`src/rtl/piso_tx.sv`:
```
// piso_tx: parallel-in/serial-out frame transmitter, LSB first, one bit per enabled clk.
// Build option PISO_PARITY_EN appends an even-parity bit after data bit WIDTH-1.
module piso_tx #(
  parameter int WIDTH = 144,
  parameter int CNT_W = $clog2(WIDTH + 1)
) (
  input  logic             clk,
  input  logic             rst,
  input  logic             load_valid,
  input  logic [WIDTH-1:0] load_data,
  output logic             load_ready,
  input  logic             en,
  output logic             out,
  output logic             out_valid,
  output logic             busy,
  output logic             done
);

`ifdef PISO_PARITY_EN
  localparam int FRAME_W = WIDTH + 1;
`else
  localparam int FRAME_W = WIDTH;
`endif
  localparam logic [CNT_W-1:0] LAST = CNT_W'(FRAME_W - 1);

  typedef enum logic {
    IDLE,
    SHIFT
  } state_e;

  state_e             state_q, state_d;
  logic [CNT_W-1:0]   cnt_q, cnt_d;
  logic [FRAME_W-1:0] shreg_q, shreg_d;
  logic               out_q, out_d;
  logic [FRAME_W-1:0] load_frame;
  logic [FRAME_W-1:0] shifted;
  logic               last_bit;

  // The transmitted frame is the data word, optionally topped with its even parity.
`ifdef PISO_PARITY_EN
  assign load_frame = {^load_data, load_data};
`else
  assign load_frame = load_data;
`endif

  // out_q always mirrors shreg_q[0], so the next bit is bit 1 of the current register.
  assign shifted    = shreg_q >> 1;
  assign last_bit   = (state_q == SHIFT) && (cnt_q == LAST);
  assign load_ready = (state_q == IDLE) || (last_bit && en);
  assign done       = last_bit && en;
  assign out        = out_q;
  assign out_valid  = (state_q == SHIFT);
  assign busy       = (state_q == SHIFT);

  always_comb begin
    // NOTE: every next-state signal gets a default first so no path leaves it
    // unassigned; otherwise synthesis infers a latch to hold the old value.
    state_d = state_q;
    cnt_d   = cnt_q;
    shreg_d = shreg_q;
    out_d   = out_q;

    case (state_q)
      IDLE: begin
        if (load_valid) begin
          state_d = SHIFT;
          cnt_d   = '0;
          shreg_d = load_frame;
          out_d   = load_frame[0];
        end
      end

      SHIFT: begin
        if (en) begin
          if (cnt_q == LAST) begin
            if (load_valid) begin
              // Back-to-back frame: bit 0 of the new frame follows without a gap.
              cnt_d   = '0;
              shreg_d = load_frame;
              out_d   = load_frame[0];
            end else begin
              state_d = IDLE;
              cnt_d   = '0;
              shreg_d = '0;
              out_d   = 1'b0;
            end
          end else begin
            cnt_d   = cnt_q + CNT_W'(1);
            shreg_d = shifted;
            out_d   = shifted[0];
          end
        end
      end

      default: begin
        state_d = IDLE;
      end
    endcase
  end

  always_ff @(posedge clk) begin
    // NOTE: sequential state uses non-blocking assignments so every register
    // samples the pre-edge values, independent of statement order.
    if (rst) begin
      // NOTE: the shift register is cleared too, so an aborted frame can never
      // leak bits into the next one.
      state_q <= IDLE;
      cnt_q   <= '0;
      shreg_q <= '0;
      out_q   <= 1'b0;
    end else begin
      state_q <= state_d;
      cnt_q   <= cnt_d;
      shreg_q <= shreg_d;
      out_q   <= out_d;
    end
  end

`ifndef SYNTHESIS
  cnt_in_range: assert property (@(posedge clk) disable iff (rst) cnt_q <= LAST);
  idle_is_quiet: assert property (@(posedge clk) disable iff (rst)
    (state_q == IDLE) |-> (cnt_q == '0 && !out_q));
  out_tracks_shreg: assert property (@(posedge clk) disable iff (rst)
    (state_q == SHIFT) |-> (out_q == shreg_q[0]));
`endif

endmodule
```
`config.mk`:
```
export PLATFORM = ihp-sg13g2
export DESIGN_NAME = piso_tx
export DESIGN_NICKNAME = d
export VERILOG_FILES = /design/src/rtl/piso_tx.sv
export SDC_FILE = /design/constraint.sdc
export NUM_CORES = 1
export LEC_CHECK = 0
export BUFFER_PORTS_ARGS = -buffer_cell sg13g2_buf_4
export CAP_MARGIN = 5
export CELL_PAD_IN_SITES_DETAIL_PLACEMENT = 0
export CELL_PAD_IN_SITES_GLOBAL_PLACEMENT = 1
export CORE_UTILIZATION = 42
export DETAILED_ROUTE_END_ITERATION = 7
export GPL_ROUTABILITY_DRIVEN = 1
export PLACE_DENSITY = 0.89
export SLEW_MARGIN = 0
export SYNTH_ARGS = -nofsm -noshare
export SYNTH_HDL_FRONTEND = slang
export SYNTH_SLANG_ARGS = --single-unit
```
`constraint.sdc`:
```
create_clock -name clk -period 1.25 [get_ports clk]
set_input_delay 0.0625 -clock clk [delete_from_list [all_inputs] [get_ports clk]]
set_output_delay 0.0625 -clock clk [all_outputs]
set_load 0.01 [all_outputs]
```
==> out/metrics.cfg, run 1 <==
[route]
drt-pass1-iter-count = 5
drtIter0Drc = 742
dr_wl_metal3_mm = 18.1
vias = 10200
wirelength_mm = 43.8
wl_per_cell_um = 24.5
ant_nets = 0
wl_metal4_mm = 1.46
metal2_length_mm = 24.2
drcViolationCount = 0
vias_per_cell = 5.72

[sta]
slew_violations = 0
final_hold_viol_count = 0
rsz0062_at_grt = yes
max_freq_ghz = 0.700
skew_ps = 9.83
maxSlewHeadroom_pct = 91.7
setup_viol = 62
setup_ws_ps = -178
min_period_ps = 1430
fin_tns_setup_ps = -6690
whs_ps = 68.3
min_period_over_period_pct = 114
drv_fanout = 1
worstMarginPinSlew_ps = 207

[setup_path]
critPathMaxFanout = 8
path_cells = and4_1 > nand4_1 > buf_4 > buf_8 > buf_8 > nor2_2 > buf_8
timing.rr.start = cnt_q[2]$_SDFFE_PP0P_
start_kind = register
critical_path_class = reg2out
worstPathRequired_ps = 1190
cp-end-kind = output port
cp_data_arrival_time_ps = 1370
reg2reg_depth = 8
crit_top_cell = buf_8
cpMaxStageDelayCell = dfrbpq_1
reg2reg_slack_ps = -160
max_stage_delay_ps = 180
worstReg2RegEnd = shreg_q[78]$_SDFFE_PP0P_

[placed_design]
pre_cts_ws_ps = -81.1
dp_cells = 1573
postPlaceCellArea_um2 = 22200
io_buffers = 152
hpwl_mm = 31.6
gp_congestion = 0.513

[finish]
antenna_cells = 0
final_cell_count_no_fill = 1787
num-fill-cells = 2067
seq_area_um2 = 7500
area_growth_pct = 46.0
postLayoutCoreUtil_pct = 62.8
final_area_um2 = 26700
multi_input_area_um2 = 8500
drive_gt1_share_pct = 16.4
final_nets = 1930

[floorplanning]
ios = 153
fp.dieW_um = 244
fp.dieH_um = 244
design.die.area_um2 = 59400
rows = 54
core_area_um2 = 42500
taps = 0
start_util_pct = 43.0

[grt]
grt_pass1_wl_mm = 69.6
grt_pass1_vias = 10500
grt.overflow.total = 0
grt_max_degree = 17
grt_antenna_before_repair = 0
grtUsageTotal_pct = 9.81

[flow_run]
drv_cap = 0

[synthesis]
netlist_instances = 1182
ys.warnings.count = 1
ys_top_cells_by_area = dfrbpq_1 41%, mux2_1 14%, nand2_1 12%
synth_top_area_share_pct = 41.0
syn_area_per_cell_um2 = 15.5
synth_cell_type_count = 24
synth_seq_area_share_pct = 41.0
synth_area_leader_cell = dfrbpq_1
ys_ff_latch = 153
synth_ff_type = dfrbpq_1
syn_area_um2 = 18300

[min_path]
min_path_type = in2reg
holdPathEnd = busy$_SDFF_PP0_
hp-start = en
min_path_cells = 4

[clock_network]
clkTransAtPathRegs_ps = 30
cts_tree = built
htreeDepth = 5
clk_latency_ps = 370
cts_max_path_buffers = 3
cts_root_buf = buf_8
cts_buffers = 49
clock_sink_count = 153

[power_and_ir_drop]
leakage_nw = 1230
power.density_nw_per_um2 = 553
finalPower_mw = 14.8
ir_drop_mv = 17.6

[outcome]
failed_checks = fanout limit, setup timing
status = complete, but fails checks

## Yosys cell counts (3+ instances only)
master	n
buf_8	3
buf_1	95
a21oi_1	7
buf_2	8
buf_16	14
a221oi_1	143
nor3_1	5
nand3_1	3
nand2_1	291
o21ai_1	144
inv_1	146
nand4_1	4
dfrbpq_1	153
nor2_1	6
xor2_1	5
mux2_1	145
## per-layer routing
metal / share of wire [%] / track usage [%] / up-vias
Metal3: 41 / 14.5 / 286
Metal4: 3.3 / 0.176 / 0
Metal2: 55 / 25.6 / 4666
Metal5: 0 / 0 / -
Metal1: - / - / 5268
## cell families after synthesis
group	after synthesis	synth area share, %
other	1	0.0397
multiplexers	145	14.4
AND/OR/NAND/NOR	315	12.8
AO/OA/AOI/OAI	295	18.9
XOR/XNOR	5	0.397
buffers and inverters	268	12.5
flip-flops	153	41.0
## worst max path at each step
stage	cells after the start	from	to
floorplan	9	cnt_q[0]$_SDFFE_PP0P_	shreg_q[69]$_SDFFE_PP0P_
global placement	6	busy$_SDFF_PP0_	shreg_q[99]$_SDFFE_PP0P_
detailed placement	6	cnt_q[3]$_SDFFE_PP0P_	shreg_q[28]$_SDFFE_PP0P_
CTS	6	cnt_q[2]$_SDFFE_PP0P_	load_ready
global route	6	cnt_q[2]$_SDFFE_PP0P_	load_ready
finish	7	cnt_q[2]$_SDFFE_PP0P_	done
## sequential cells by signal, indices dropped and copies added, names as in the netlist
signal	flops
shreg_q	143
cnt_q	8
busy	1
out	1
## layout by cell type (no fill, tap or decap), types with 7 or more instances in the layout
| cell type | count |
|---|---|
| mux2_1 | 145 |
| nand2_1 | 291 |
| a221oi_1 | 143 |
| buf_1 | 130 |
| buf_2 | 36 |
| dlygate4sd3_1 | 147 |
| tiehi | 153 |
| buf_16 | 25 |
| o21ai_1 | 144 |
| dfrbpq_1 | 152 |
| inv_1 | 153 |
| buf_8 | 68 |
| a21oi_1 | 7 |
| buf_4 | 162 |
## report_power, final
part	internal, mW	total (mW)	switching [mW]
sequential	7.13	7.27	0.136
combinational	1.01	1.90	0.898
clock	3.81	5.58	1.77
## final cells by class
type                    count  share of cell area [%]
tie cells                 153                    4.16
multi-input cells         760                    31.8
clock inverters             7                   0.143
repair buffers            519                    27.2
inverters                 146                    2.98
flip-flops and latches    153                    28.1
clock buffers              49                    5.63
## worst max-delay path, delay by kind of cell, from the launching register on
kind                   cells  cell delay (ps)
AND/OR/NAND/NOR            3              380
buffers and inverters      4              420
flip-flops                 1              180
## what timing repair did
| item | CTS | global route |
|---|---|---|
| cloned | 0 | 0 |
| pin swaps | 12 | 14 |
| setup endpoints to repair | 99 | 152 |
| resized for setup | 36 | 23 |
| hold buffers | 147 | 0 |
| endpoints found under the hold margin | 145 | 0 |
| setup buffers | 12 | 17 |
(Power assumes the default switching activity.)
==> run 2: changes to the inputs <==
--- a/config.mk
+++ b/config.mk
@@ -9,10 +9,12 @@
 export CAP_MARGIN = 5
 export CELL_PAD_IN_SITES_DETAIL_PLACEMENT = 0
 export CELL_PAD_IN_SITES_GLOBAL_PLACEMENT = 1
-export CORE_UTILIZATION = 42
+export CORE_UTILIZATION = 50
+export CTS_CLUSTER_SIZE = 6
 export DETAILED_ROUTE_END_ITERATION = 7
 export GPL_ROUTABILITY_DRIVEN = 1
-export PLACE_DENSITY = 0.89
+export PLACE_DENSITY = 0.95
+export REMOVE_ABC_BUFFERS = 1
 export SLEW_MARGIN = 0
 export SYNTH_ARGS = -nofsm -noshare
 export SYNTH_HDL_FRONTEND = slang
==> constraint.sdc (replaced) <==
create_clock -name clk -period 1.8 [get_ports clk]
set_input_delay 0.09 -clock clk [delete_from_list [all_inputs] [get_ports clk]]
set_output_delay 0.09 -clock clk [all_outputs]
set_load 0.01 [all_outputs]
==> run 2 against run 1 <==
The run ends with fanout limit unresolved. Critical path depth fell by 1. Final cell count shrank 1.6%. Power decreased by 31%. Count of clock-buffer cells in the layout is the same. Worst setup slack improved by 280 ps. Global-route usage up 1.2 points. Critical path type unchanged.
==> out/metrics.cfg, run 2 (synthesis gave the netlist of run 1 again) <==
[power_and_ir_drop]
p_switching_mw = 1.91  ; -32%
p_clk_share_pct = 38.0  ; +0.2 points
intPower_mw = 8.23  ; -31%
ir_drop_mv = 6.78  ; -62%
pwr-share-comb_pct = 12.2  ; -0.7 points
switching_share_pct = 18.8  ; -0.16 points
p_seq_share_pct = 49.8  ; +0.5 points
leakage_nw = 873  ; -29%
power.density_nw_per_um2 = 397  ; -28%

[sta]
final_hold_viol_count = 0  ; unchanged
slew_violations = 0  ; unchanged
min_period_over_period_pct = 94.3
drv_fanout = 1  ; unchanged
worstMarginPinSlew_ps = 334  ; +127 ps
setup_viol = 0  ; -100%
min_period_ps = 1700
whs_ps = 23.1  ; -45.2 ps
max_freq_ghz = 0.589
maxSlewHeadroom_pct = 86.7  ; -5.1 points
setup_ws_ps = 102  ; +280 ps
skew_ps = 4.87  ; -4.96 ps

[flow_run]
drv_cap = 0  ; unchanged

[route]
drcViolationCount = 0  ; unchanged
vias = 10100  ; -0.92%
dr_wl_metal3_mm = 18.4  ; +1.4%
drtIter0Drc = 629  ; -15%
wl_per_cell_um = 24.3  ; -0.85%
wl_metal4_mm = 1.68  ; +15%
wirelength_mm = 42.8  ; -2.4%
vias_per_cell = 5.76  ; +0.66%
ant_nets = 0  ; unchanged
drt-pass1-iter-count = 4  ; -1
metal2_length_mm = 22.7  ; -6.3%

[setup_path]
reg2reg_depth = 7  ; -1
start_kind = register
timing.rr.start = cnt_q[0]$_SDFFE_PP0P_
worstPathRequired_ps = 1710  ; +520 ps
reg2reg_slack_ps = 150  ; +310 ps
cp_data_arrival_time_ps = 1610  ; +240 ps
worstReg2RegEnd = shreg_q[143]$_SDFFE_PP0P_
cp-end-kind = output port
critical_path_class = reg2out
critPathMaxFanout = 6  ; -2

[finish]
postLayoutCoreUtil_pct = 70.8  ; +8.1 points
top_register = shreg_q
top_regs = shreg_q (143), cnt_q (8)
final_nets = 1902  ; -1.5%
area_growth_pct = 39.5
drive_gt1_share_pct = 13.1  ; -3.3 points
antenna_cells = 0  ; unchanged
final_common_cell = nand2_1
layout_common_cells = 291 x nand2_1, 167 x buf_1, 156 x buf_4
largest_reg_flops = 143  ; unchanged

[min_path]
hp-start = load_data[9]
min_path_cells = 3  ; -1
min_path_type = in2reg
holdPathEnd = shreg_q[9]$_SDFFE_PP0P_

[floorplanning]
design.die.area_um2 = 51200  ; -14%
core_area_um2 = 36000  ; -15%
start_util_pct = 50.8  ; +7.8 points
taps = 0  ; unchanged
ios = 153  ; unchanged
fp.dieH_um = 226  ; -7.1%
fp.dieW_um = 226  ; -7.1%
rows = 50  ; -7.4%

[clock_network]
clock_sink_count = 153  ; unchanged
clk_latency_ps = 370  ; about the same
cts_buffers = 49  ; unchanged
cts_max_path_buffers = 3  ; unchanged
cts_tree = built
cts_root_buf = buf_8
htreeDepth = 5  ; unchanged
clkTransAtPathRegs_ps = 30  ; about the same

[outcome]
status = complete, but fails checks
failed_checks = fanout limit

[placed_design]
pre_cts_ws_ps = 265  ; +346 ps
gp_congestion = 0.529  ; +3.3%
hpwl_mm = 31.3  ; -1.3%
io_buffers = 152  ; unchanged

[grt]
grt_max_degree = 17  ; unchanged
use_metal3_pct = 16.6  ; +2.1 points
use_metal4_pct = 0.282  ; +0.11 points
grt_antenna_before_repair = 0  ; unchanged
grt_pass1_wl_mm = 68.0  ; -2.4%
grt_pass1_vias = 10400  ; -0.60%
gr-usage-metal2_pct = 28.6  ; +2.9 points
busiest_layer = Metal2
grtUsageTotal_pct = 11.0  ; +1.2 points
grt.overflow.total = 0  ; unchanged

## run 2: metrics by stage
stage	total power, mW	area (um^2)	TNS (ps)	std cells
after CTS	10.2	25500	0	1752
after global routing	10.5	25500	-5.15	1759
after global placement	6.06	21600	0	1552
after floorplan	5.65	17900	-818470	1212
final	10.1	25500	0	1759
after detailed placement	6.09	21600	0	1552
## run 2: per-layer routing
metal / part of all wire, % / vias up
Metal2: 53 / 4622
Metal5: 0 / -
Metal4: 3.9 / 0
Metal1: - / 5210
Metal3: 43 / 294
## run 2: worst max path at each step
stage	start	end	slack [ps]	cells after the start
2_1_floorplan	cnt_q[1]$_SDFFE_PP0P_	busy$_SDFF_PP0_	-5990	4
3_3_place_gp	cnt_q[0]$_SDFFE_PP0P_	shreg_q[93]$_SDFFE_PP0P_	360	7
3_5_place_dp	cnt_q[1]$_SDFFE_PP0P_	shreg_q[109]$_SDFFE_PP0P_	270	7
4_1_cts	cnt_q[0]$_SDFFE_PP0P_	done	8	7
5_1_grt	cnt_q[0]$_SDFFE_PP0P_	load_ready	-5	6
6_report	cnt_q[0]$_SDFFE_PP0P_	load_ready	100	6
## run 2: area by class of cell
type,count,area [um^2]
fillers,1616,10500
multi-input cells,760,8500
flip-flops and latches,153,7500
repair buffers,491,6070
clock buffers,49,1500
tie cells,153,1110
inverters,146,795
clock inverters,7,38.1
## run 2: repair_timing
item / 4_1_cts / 5_1_grt
gates resized for setup: 0 / 3
endpoints found under the hold margin: 142 / 0
hold buffers: 144 / 0
endpoints found under the setup margin: 0 / 2
setup buffers: 0 / 7
## run 2: critical path: stages (launching register included)
cell	delay, ps
dfrbpq_1	240
and4_2	260
nand4_1	160
buf_2	150
buf_1	130
o21ai_1	170
buf_4	140
## run 2: power by group through the flow
| stage | Clock, mW | Sequential [mW] | Combinational [mW] |
|---|---|---|---|
| after floorplan | 0 | 5.08 | 0.576 |
| after global placement | 0 | 5.08 | 0.985 |
| after detailed placement | 0 | 5.08 | 1.01 |
| after CTS | 3.89 | 5.05 | 1.22 |
| after global routing | 4.04 | 5.07 | 1.36 |
| final | 3.85 | 5.05 | 1.23 |
==> run 3: changes to the inputs <==
--- a/config.mk
+++ b/config.mk
@@ -9,7 +9,8 @@
 export CAP_MARGIN = 5
 export CELL_PAD_IN_SITES_DETAIL_PLACEMENT = 0
 export CELL_PAD_IN_SITES_GLOBAL_PLACEMENT = 1
-export CORE_UTILIZATION = 50
+export CORE_UTILIZATION = 51
+export CTS_BUF_LIST = sg13g2_buf_8
 export CTS_CLUSTER_SIZE = 6
 export DETAILED_ROUTE_END_ITERATION = 7
 export GPL_ROUTABILITY_DRIVEN = 1
==> run 3 against run 2 <==
The run still ends with fanout limit unresolved. Clock power down 20%. Wire length shrank 7.6%. Critical endpoint unchanged. Sequential cell count unchanged. Largest cell class unchanged. Highest routed layer is now Metal5. Largest power group unchanged. Clock skew rose by 1.4 ps. Non-clock buffer count decreased by 139. First-iteration DRC count decreased by 13%.
==> out/metrics.cfg, run 3 (synthesis gave the netlist of run 1 again) <==
[finish]
final_common_cell = nand2_1
layout_common_cells = 291 x nand2_1, 173 x buf_1, 154 x buf_4
final_nets = 1763  ; -7.3%
top_register = shreg_q
drive_gt1_share_pct = 14.0  ; +0.88 points
top_regs = shreg_q (143), cnt_q (8)
final_cell_count_no_fill = 1620  ; -7.9%
area_growth_pct = 25.3
antenna_cells = 0  ; unchanged
largest_reg_flops = 143  ; unchanged

[sta]
rsz0062_at_grt = no
max_freq_ghz = 0.604  ; +2.6%
drv_fanout = 1  ; unchanged
maxSlewHeadroom_pct = 83.7  ; -3.0 points
setup_ws_ps = 145  ; +43.1 ps
min_period_ps = 1650  ; -43.1 ps
slew_violations = 0  ; unchanged
min_period_over_period_pct = 91.9  ; -2.4 points
final_hold_viol_count = 0  ; unchanged
skew_ps = 6.28  ; +1.40 ps
fin_tns_setup_ps = 0  ; unchanged
worstMarginPinSlew_ps = 410  ; +75.8 ps
setup_viol = 0  ; unchanged

[min_path]
hp-start = load_data[137]
min_path_cells = 3  ; unchanged
holdPathEnd = shreg_q[137]$_SDFFE_PP0P_
min_path_type = in2reg

[power_and_ir_drop]
switching_share_pct = 19.1  ; +0.22 points
p_seq_share_pct = 55.0  ; +5.2 points
power.density_nw_per_um2 = 401  ; +0.82%
ir_drop_mv = 8.68  ; +28%
leakage_nw = 893  ; +2.2%
p_clk_share_pct = 33.7  ; -4.3 points
p_switching_mw = 1.75  ; -8.4%
intPower_mw = 7.43  ; -9.7%
pwr-share-comb_pct = 11.3  ; -0.9 points

[setup_path]
reg2reg_depth = 7  ; unchanged
reg2reg_slack_ps = 250  ; +100 ps
worstPathRequired_ps = 1710  ; about the same
worstReg2RegEnd = shreg_q[53]$_SDFFE_PP0P_
critical_path_class = reg2out
timing.rr.start = cnt_q[1]$_SDFFE_PP0P_
cp_data_arrival_time_ps = 1560  ; -50 ps
cp-end-kind = output port
start_kind = register
critPathMaxFanout = 8  ; +2

[floorplanning]
start_util_pct = 52.3  ; +1.6 points
fp.dieH_um = 224  ; -0.83%
design.die.area_um2 = 50300  ; -1.7%
rows = 49  ; -2.0%
ios = 153  ; unchanged
fp.dieW_um = 224  ; -0.83%
taps = 0  ; unchanged
core_area_um2 = 34900  ; -3.0%

[clock_network]
htreeDepth = 5  ; unchanged
cts_tree = built
cts_buffers = 49  ; unchanged
postCtsSetupBuffers = 0  ; unchanged
cts_root_buf = buf_8
cts_max_path_buffers = 3  ; unchanged
clkTransAtPathRegs_ps = 30  ; about the same
clock_sink_count = 153  ; unchanged
clk_latency_ps = 310  ; -60 ps

[route]
drt-pass1-iter-count = 5  ; +1
ant_nets = 0  ; unchanged
wirelength_mm = 39.5  ; -7.6%
drtIter0Drc = 548  ; -13%
metal2_length_mm = 20.7  ; -9.0%
wl_metal4_mm = 1.04  ; -38%
wl_per_cell_um = 24.4  ; +0.33%
vias_per_cell = 5.77  ; +0.16%
drcViolationCount = 0  ; unchanged
vias = 9341  ; -7.8%
highest_layer = Metal5
dr_wl_metal3_mm = 17.8  ; -3.3%

[outcome]
status = complete, but fails checks
failed_checks = fanout limit

[grt]
grt_max_degree = 17  ; unchanged
grt_antenna_before_repair = 0  ; unchanged
grt_pass1_vias = 9746  ; -6.6%
grtUsageTotal_pct = 10.5  ; -0.55 points
grt_pass1_wl_mm = 63.6  ; -6.4%
grt.overflow.total = 0  ; unchanged

[placed_design]
pre_cts_ws_ps = 250  ; -15.5 ps
gp_congestion = 0.520  ; -1.8%
dp_cells = 1561  ; +0.58%
hpwl_mm = 31.2  ; -0.32%
io_buffers = 152  ; unchanged

[flow_run]
drv_cap = 0  ; unchanged

==> run 3: cell count changes in the layout (fill, tap and decap cells not counted) <==
cell	before	now
buf_16	16	0
buf_8	35	55
buf_4	156	154
buf_2	22	16
dlygate4sd3_1	144	3
buf_1	167	173
==> run 3: area by class of cell <==
| class | count | area (um^2) |
|---|---|---|
| Multi-Input combinational cell | 760 | 8500 |
| Clock buffer | 49 | 1160 |
| Tie cell | 153 | 1110 |
| Inverter | 146 | 795 |
| Fill cell | 1785 | 12000 |
| Sequential cell | 153 | 7500 |
| Clock inverter | 7 | 38.1 |
| Timing Repair Buffer | 352 | 3830 |
==> run 3: worst max path at each step <==
stage / startpoint / endpoint / slack (ps) / depth (start not counted)
final: cnt_q[1]$_SDFFE_PP0P_ / load_ready / 150 / 6
after global routing: busy$_SDFF_PP0_ / done / 10 / 5
after CTS: cnt_q[0]$_SDFFE_PP0P_ / done / 100 / 7
after detailed placement: cnt_q[1]$_SDFFE_PP0P_ / shreg_q[53]$_SDFFE_PP0P_ / 250 / 7
after global placement: busy$_SDFF_PP0_ / cnt_q[7]$_SDFFE_PP0P_ / 310 / 8
after floorplan: cnt_q[1]$_SDFFE_PP0P_ / busy$_SDFF_PP0_ / -5990 / 4
==> run 3: per-stage QoR <==
step                      hold WS [ps]  total power, mW  util, %  area, um^2
after floorplan                    143             5.65        -       17900
after global placement             286             6.07     62.0       21700
after detailed placement           287             6.11     62.0       21700
after CTS                         6.43             9.20     65.5       22900
after global routing              4.50             9.50     65.6       22900
final                             30.4             9.18     65.6       22900
==> run 3: power by group through the flow <==
stage                     combinational [mW]  clock (mW)  sequential [mW]
after floorplan                        0.576           0             5.08
after global placement                 0.998           0             5.07
after detailed placement                1.02           0             5.08
after CTS                               1.03        3.12             5.05
after global routing                    1.16        3.28             5.07
final                                   1.04        3.09             5.05
==> run 3: metal layers <==
| metal | GRT usage, % | vias up |
|---|---|---|
| Metal5 | 0 | - |
| Metal3 | 16.7 | 213 |
| Metal2 | 26.1 | 4193 |
| Metal4 | 0.190 | 6 |
| Metal1 | - | 4929 |
==> run 3: what timing repair did <==
item,in CTS,in global routing
gates resized for setup,0,2
endpoints found under the hold margin,1,2
hold buffers,1,2
setup endpoints to repair,0,1
==> run 3: worst max-delay path: stages (launching register included) <==
cell      delay, ps
dfrbpq_1        220
and4_2          240
nand4_1         140
buf_1           120
buf_1           180
o21ai_1         200
buf_4           150
